**src/rtl/line_sensor_decoder_pkg.sv**
```systemverilog
// line_pkg: shared FSM encodings, default thresholds and steering-error codes
// for the line sensor decoder.
package line_pkg;
    typedef enum logic [1:0] {FOLLOW = 2'd0, NODE = 2'd1, LOST = 2'd2} state_t;

    localparam logic [11:0] TH_HI_DEF = 12'd2000;
    localparam logic [11:0] TH_LO_DEF = 12'd1600;

    localparam logic [2:0] ERR_M2 = 3'b110;
    localparam logic [2:0] ERR_M1 = 3'b111;
    localparam logic [2:0] ERR_0  = 3'b000;
    localparam logic [2:0] ERR_P1 = 3'b001;
    localparam logic [2:0] ERR_P2 = 3'b010;

    // Ambiguous patterns (111, 000, 101) keep the last steering error.
    function automatic logic [2:0] pos_err_of(input logic [2:0] lb, input logic [2:0] prev);
        return lb == 3'b010 ? ERR_0  :
               lb == 3'b110 ? ERR_M1 :
               lb == 3'b100 ? ERR_M2 :
               lb == 3'b011 ? ERR_P1 :
               lb == 3'b001 ? ERR_P2 : prev;
    endfunction
endpackage

```
**src/rtl/line_sensor_decoder_hyst_cmp.sv**
```systemverilog
// hyst_cmp: per-channel hysteresis comparator; next on/off bit from the
// current value and the previous bit.
module hyst_cmp #(
    parameter logic [11:0] TH_HI = 12'd2000,
    parameter logic [11:0] TH_LO = 12'd1600
) (
    input  logic [11:0] value,
    input  logic        prev,
    output logic        on
);
    assign on = prev ? (value >= TH_LO) : (value >= TH_HI);
endmodule

```
**src/rtl/line_sensor_decoder.sv**
```systemverilog
// line_sensor_decoder: stable-capture filter, hysteresis, debounce, steering
// error and FOLLOW/NODE/LOST tracking for a three-channel line sensor.
module line_sensor_decoder
    import line_pkg::*;
#(
    parameter logic [11:0] TH_HI    = TH_HI_DEF,
    parameter logic [11:0] TH_LO    = TH_LO_DEF,
    parameter int unsigned DEB      = 3,
    parameter int unsigned LOST_LIM = 8
) (
    input  logic        clk_50M,
    input  logic        rst_n,
    input  logic        sample_tick,
    input  logic [11:0] d_out_ch1,
    input  logic [11:0] d_out_ch3,
    input  logic [11:0] d_out_ch4,
    output logic [2:0]  line_bits,
    output logic [2:0]  pos_err,
    output logic        node_pulse,
    output logic [7:0]  node_count,
    output logic        lost,
    output logic [1:0]  state,
    output logic        valid
);
    logic [35:0] cap;
    logic        s1, busy, take, accept, enter;
    logic [2:0]  raw, raw_n, cand, cand_n, lb_n;
    logic [3:0]  cnt, cnt_n;
    logic [7:0]  off, off_n;
    state_t      st_q, st_n;

    // Busy covers the processing cycle and the valid cycle.
    assign busy   = s1 | valid;
    assign take   = sample_tick & ~busy;
    assign accept = take & ({d_out_ch1, d_out_ch3, d_out_ch4} == cap);

    hyst_cmp #(.TH_HI(TH_HI), .TH_LO(TH_LO)) u_hyst_l (.value(cap[35:24]), .prev(raw[2]), .on(raw_n[2]));
    hyst_cmp #(.TH_HI(TH_HI), .TH_LO(TH_LO)) u_hyst_c (.value(cap[23:12]), .prev(raw[1]), .on(raw_n[1]));
    hyst_cmp #(.TH_HI(TH_HI), .TH_LO(TH_LO)) u_hyst_r (.value(cap[11:0]),  .prev(raw[0]), .on(raw_n[0]));

    assign cand_n = raw_n;
    assign cnt_n  = raw_n != cand ? 4'd1 : cnt >= 4'(DEB) ? 4'(DEB) : cnt + 4'd1;
    assign lb_n   = cnt_n == 4'(DEB) ? cand_n : line_bits;
    assign off_n  = lb_n != 3'b000 ? 8'd0 : off == 8'hFF ? 8'hFF : off + 8'd1;

    always_comb begin
        st_n = st_q;
        if (s1) begin
            case (st_q)
                FOLLOW:  st_n = lb_n == 3'b111 ? NODE : off_n >= 8'(LOST_LIM) ? LOST : FOLLOW;
                NODE:    st_n = (lb_n != 3'b111 && lb_n != 3'b000) ? FOLLOW :
                                off_n >= 8'(LOST_LIM) ? LOST : NODE;
                LOST:    st_n = lb_n == 3'b111 ? NODE : lb_n != 3'b000 ? FOLLOW : LOST;
                default: st_n = FOLLOW;
            endcase
        end
    end

    assign enter = (st_n == NODE) && (st_q != NODE);
    assign lost  = st_q == LOST;
    assign state = st_q;

    always_ff @(posedge clk_50M or negedge rst_n) begin
        if (!rst_n)
            st_q <= FOLLOW;
        else
            st_q <= st_n;
    end

    always_ff @(posedge clk_50M or negedge rst_n) begin
        if (!rst_n) begin
            cap        <= '0;
            s1         <= 1'b0;
            valid      <= 1'b0;
            node_pulse <= 1'b0;
            raw        <= '0;
            cand       <= '0;
            cnt        <= '0;
            off        <= '0;
            line_bits  <= '0;
            pos_err    <= '0;
            node_count <= '0;
        end else begin
            s1         <= accept;
            valid      <= s1;
            node_pulse <= enter;
            if (take)
                cap <= {d_out_ch1, d_out_ch3, d_out_ch4};
            if (s1) begin
                raw       <= raw_n;
                cand      <= cand_n;
                cnt       <= cnt_n;
                off       <= off_n;
                line_bits <= lb_n;
                pos_err   <= pos_err_of(lb_n, pos_err);
                if (enter)
                    node_count <= node_count + 8'd1;
            end
        end
    end
endmodule

```
**config.mk**
```make
export PLATFORM = ihp-sg13g2
export DESIGN_NAME = line_sensor_decoder
export DESIGN_NICKNAME = d
export VERILOG_FILES = /design/src/rtl/line_sensor_decoder_pkg.sv /design/src/rtl/line_sensor_decoder_hyst_cmp.sv /design/src/rtl/line_sensor_decoder.sv
export SDC_FILE = /design/constraint.sdc
export NUM_CORES = 1
export LEC_CHECK = 0
export BUFFER_PORTS_ARGS = -buffer_cell sg13g2_buf_2
export CAP_MARGIN = 10
export CORE_ASPECT_RATIO = 0.8
export CORE_MARGIN = 20
export CORE_UTILIZATION = 61
export CTS_CLUSTER_DIAMETER = 40
export DETAILED_ROUTE_END_ITERATION = 7
export PLACE_DENSITY_LB_ADDON = 0.08
export SLEW_MARGIN = 20
export SYNTH_ARGS = -nofsm -noshare
export SYNTH_HDL_FRONTEND = slang
export SYNTH_SLANG_ARGS = --single-unit
```
**constraint.sdc**
```tcl
create_clock -name clk_50M -period 4.5 [get_ports clk_50M]
set_input_delay 0.45 -clock clk_50M [delete_from_list [all_inputs] [get_ports clk_50M]]
set_output_delay 0.45 -clock clk_50M [all_outputs]
set_load 0.02 [all_outputs]
```
==> flow_summary.yaml, run 1 <==
clock_network:
  h-tree-depth: 4
  clock_path_buffers: 2
  clkLatencyLatePin_ns: 0.33
  cts_setup_buffers: 0
  ctsHoldBuffers: 0
  cts_resized: 0
  cts_tree: "done"
  cts_buffers: 17
  cts_root_buf: "buf_4"
  cts_num_sinks: 68
  cts.clk_slew.worst_paths_ns: 0.03
critical_path:
  reg2reg_depth: 8
  slowest_delay_ns: 0.39
  cp-start-kind: "register"
  end_kind: "register"
  cp.depth: 8
  crit_top_cell: "o21ai_1"
  cp_cell_sequence: "or3_1, a21oi_1, nor4_2, nand4_1, o21ai_1, buf_1, o21ai_1, a22oi_1"
  cpMaxStageDelayCell: "o21ai_1"
  required_ns: 4.70
  crit_buf_inv: 1
  crit_family: "simple AND/OR/NAND/NOR gates"
  r2r_slack_ns: 2.58
  worst-setup-path-type: "register to register"
  cp.arrival_ns: 2.12
  cp_max_fo: 6
grt:
  grt_pass1_vias: 2719
  overflow: 0
  gr-max-usage-layer: "Metal2"
  antenna_found_initial: 0
  use_metal4_pct: 0
  gr-usage-metal2_pct: 17.7
  track_usage_pct: 7.71
  grt_start_max_net_pins: 17
  grt_util_metal3_pct: 13.6
  grt_pass1_wl_mm: 17.4
timing:
  hold_violations: 0
  drv_slew: 0
  clock_skew_ns: 0.00657
  rsz0062_at_grt: "false"
  period_needed_ns: 1.92
  setup_viol: 0
  fmax_mhz: 520
  slew_headroom_pct: 84.3
  drv_fanout: 1
  setup_tns_ns: 0
  final.period_utilization_pct: 42.8
  fin_hold_ws_ns: 0.287
  worst_slew_pin_slew_ns: 0.394
power:
  leakage_uw: 0.208
  power_density_nw_per_um2: 193
  peakVddDrop_v: 0.00749
  fin_total_pwr_uw: 1410
final_layout:
  antenna_cells: 0
  final_common_cell: "dfrbpq_1"
  fillCellCount: 416
  nNetsFinal: 450
  area_delta_synth_final_pct: 16.6
  layout_common_cells: "dfrbpq_1 (68), buf_2 (57), mux2_1 (39), inv_1 (34), xnor2_1 (29)"
  drive_gt1_share_pct: 19.0
routing:
  drc: 0
  drtIter0Drc: 115
  wl_per_cell_um: 25.9
  wl_mm: 10.9
  vias: 2552
  viasPerCell: 6.06
  first_pass_iters: 4
  ant_nets: 0
synth:
  ys_warn_count: 1
  post_synth_inst_count: 323
  synth_area_um2: 6260
  synthDistinctLibCells: 31
  ys.flop_type: "dfrbpq_1"
  ys_ff_latch: 68
  avgSynthCellArea_um2: 19.4
  ys_seq_area_share_pct: 53.2
  syn-num-nets: 362
floorplanning:
  taps: 0
  initial_core_util_pct: 63.8
  rows: 23
  die_h_um: 131
  top_level_ports: 58
  die_w_um: 153
  coreArea_um2: 9810
  dieArea_um2: 20000
flow_run:
  maxCapViolCount: 0
place:
  io_buffers: 57
  dp_hpwl_mm: 8.57
  routabilityCongestion: 0.495
min_path:
  hp-class: "register to register"
  hold_depth: 1
run_status:
  outcome: "finished with violations"
  failed_checks: "max-fanout violations"
==> stage by stage <==
step                util, %  instances  setup slack, ns  area [um^2]
detailed placement     69.8        392             2.47         6840
global route           74.4        421             2.43         7300
CTS                    74.4        421             2.59         7300
floorplan                 -        323             2.99         6260
finish                 74.4        421             2.58         7300
global placement       69.8        392             2.47         6840
==> sequential cells by signal, summed over array words and instances (netlist names) <==
register,count
cap,36
node_count,8
off,8
cand,3
line_bits,3
pos_err,3
cnt,2
state,2
node_pulse,1
s1,1
valid,1
==> cells by family after synthesis <==
| family | count (synthesis) | share of synthesized area, % |
|---|---|---|
| XOR/XNOR | 44 | 10.2 |
| buffers and inverters | 33 | 3.57 |
| multiplexers | 40 | 11.6 |
| AND/OR/NAND/NOR | 89 | 13.7 |
| AO/OA/AOI/OAI | 49 | 7.71 |
| flip-flops | 68 | 53.2 |
==> where the power goes <==
group | internal (uW) | total [uW] | switching, uW
Clock | 276 | 448 | 173
Combinational | 53.6 | 96.2 | 42.6
Sequential | 845 | 864 | 19.0
Total | 1170 | 1410 | 234
==> cell type report <==
| class | instances | area (um^2) | share of cell area, % |
|---|---|---|---|
| timing repair buffer | 80 | 684 | 9.37 |
| clock buffer | 17 | 392 | 5.37 |
| clock inverter | 12 | 65.3 | 0.895 |
| sequential | 68 | 3330 | 45.6 |
| multi-input combinational | 222 | 2710 | 37.1 |
| inverter | 22 | 120 | 1.64 |
==> final timing paths <==
check | startpoint | end
max in group asynchronous | rst_n | cap[6]
worst min-delay path | node_count[1] | node_count[1]
worst min register to register | node_count[1] | node_count[1]
min in group asynchronous | rst_n | pos_err[1]
worst max-delay path | cap[31] | off[6]
worst max register to register | cap[31] | off[6]
==> per-layer routing <==
metal | share of wire, % | wire, um
Metal5 | 0 | 0
Metal4 | 1.6 | 170
Metal3 | 49 | 5320
Metal2 | 50 | 5410
==> synthesized netlist by cell type (6+ instances only) <==
master / instances / area [um^2]
nor3_1: 6 / 54.4
nor2_1: 12 / 87.1
nand2_1: 16 / 116
and2_1: 9 / 81.6
inv_1: 22 / 120
a22oi_1: 6 / 65.1
nand4_1: 12 / 131
o21ai_1: 19 / 172
nor4_1: 6 / 65.3
xnor2_1: 29 / 421
nand3_1: 9 / 81.6
mux2_1: 39 / 708
buf_1: 9 / 65.3
dfrbpq_1: 68 / 3330
a21oi_1: 18 / 163
xor2_1: 15 / 218
(Power assumes the default switching activity.)
==> run 2, diff against run 1 <==
CORE_UTILIZATION = 57   (was 61)
clock period = 1.9 ns   (was 4.5 ns; I/O delays follow)
==> flow_summary.yaml, run 2 (synthesized netlist as in run 1, its figures left out) <==
floorplanning:
  rows: 24
  dieArea_um2: 21000
  initial_core_util_pct: 59.2
  die_h_um: 134
  coreArea_um2: 10600
  taps: 0
  top_level_ports: 58
  die_w_um: 157
final_layout:
  top_regs: "cap: 36 flops, node_count: 8 flops, off: 8 flops"
  antenna_cells: 0
  layout_common_cells: "dfrbpq_1 (68), buf_2 (59), mux2_1 (39), inv_1 (34), xnor2_1 (29)"
  area_delta_synth_final_pct: 17.2
  nNetsFinal: 453
  final_common_cell: "dfrbpq_1"
  drive_gt1_share_pct: 19.6
  final_core_utilization_pct: 69.4
  largest_reg_flops: 36
  fin_cells: 424
  regMostFlops: "cap"
timing:
  setup_viol: 0
  slew_headroom_pct: 83.7
  rsz0062_at_grt: "false"
  setup_tns_ns: 0
  drv_slew: 0
  clock_skew_ns: 0.00751
  fmax_mhz: 583
  fin_ws_ns: 0.185
  period_needed_ns: 1.72
  hold_violations: 0
  worst_slew_pin_slew_ns: 0.409
  final.period_utilization_pct: 90.3
  drv_fanout: 1
grt:
  grt_pass1_wl_mm: 17.3
  track_usage_pct: 7.51
  antenna_found_initial: 0
  grt_pass1_vias: 2736
  grt_start_max_net_pins: 17
  overflow: 0
routing:
  first_pass_iters: 4
  drc: 0
  wl_per_cell_um: 26.6
  vias: 2551
  viasPerCell: 6.02
  drtIter0Drc: 138
  wl_mm: 11.3
  ant_nets: 0
clock_network:
  cts_setup_buffers: 0
  h-tree-depth: 4
  clkLatencyLatePin_ns: 0.33
  ctsHoldBuffers: 0
  cts_num_sinks: 68
  clock_path_buffers: 2
  cts_buffers: 17
  cts.clk_slew.worst_paths_ns: 0.03
  cts_tree: "done"
  cts_root_buf: "buf_4"
  cts_resized: 0
place:
  routabilityCongestion: 0.496
  place_ws_ns: 0.231
  dp_hpwl_mm: 8.81
  placedCellCount: 395
  io_buffers: 57
critical_path:
  r2r_slack_ns: 0.18
  cp_max_fo: 6
  cp.arrival_ns: 1.91
  required_ns: 2.10
  cp-start-kind: "register"
  end_kind: "register"
  worst-setup-path-type: "register to register"
min_path:
  hp-class: "input port to register"
flow_run:
  maxCapViolCount: 0
run_status:
  outcome: "finished with violations"
  failed_checks: "max-fanout violations"
power:
  fin_total_pwr_uw: 3340
  peakVddDrop_v: 0.00768
  power_density_nw_per_um2: 456
  leakage_uw: 0.249
[run 2: cell count changes in the layout (fill, tap and decap cells not counted)]
cell,before,now
buf_8,16,17
buf_2,57,59
[run 2: report_power, final]
group / internal (uW) / switching [uW]
registers: 2000 / 42.7
clock network: 653 / 412
logic: 128 / 107
total: 2780 / 561
[run 2: cell type report]
class                   count  area (um^2)
flip-flops and latches     68         3330
inverters                  22          120
multi-input cells         222         2710
fillers                   502         3240
repair buffers             83          726
clock buffers              17          392
clock inverters            12         65.3
[run 2: metrics by stage]
step / hold slack (ns) / instance area, um^2
after detailed placement: 0.265 / 6880
after floorplan: 0.220 / 6260
after global placement: 0.263 / 6880
after CTS: 0.0416 / 7340
final: 0.0610 / 7340
after global routing: 0.0252 / 7340
[run 2: path summary, 6_finish.rpt]
| path | depth (start not counted) | startpoint | end |
|---|---|---|---|
| max | 9 | cap[8] | pos_err[1] |
| min | 2 | d_out_ch3[10] | cap[22] |
| max reg2reg | 9 | cap[8] | pos_err[1] |
| min reg2reg | 0 | s1 | valid |
| max in group asynchronous | 4 | rst_n | cap[3] |
| min in group asynchronous | 1 | rst_n | pos_err[2] |
[run 2: critical path, cell delays in order (launching register included)]
cell,delay (ns)
dfrbpq_1,0.23
or3_1,0.12
a21oi_1,0.09
nor4_2,0.15
nand4_1,0.22
buf_1,0.17
mux2_1,0.24
o21ai_1,0.13
a21o_1,0.13
a22oi_1,0.09
[run 2: per-layer routing]
layer / global-route usage, % / up-vias / wire, um
Metal5: 0 / - / 0
Metal4: 0 / 0 / 193
Metal3: 13.9 / 38 / 5730
Metal2: 16.3 / 1141 / 5360
Metal1: - / 1372 / -
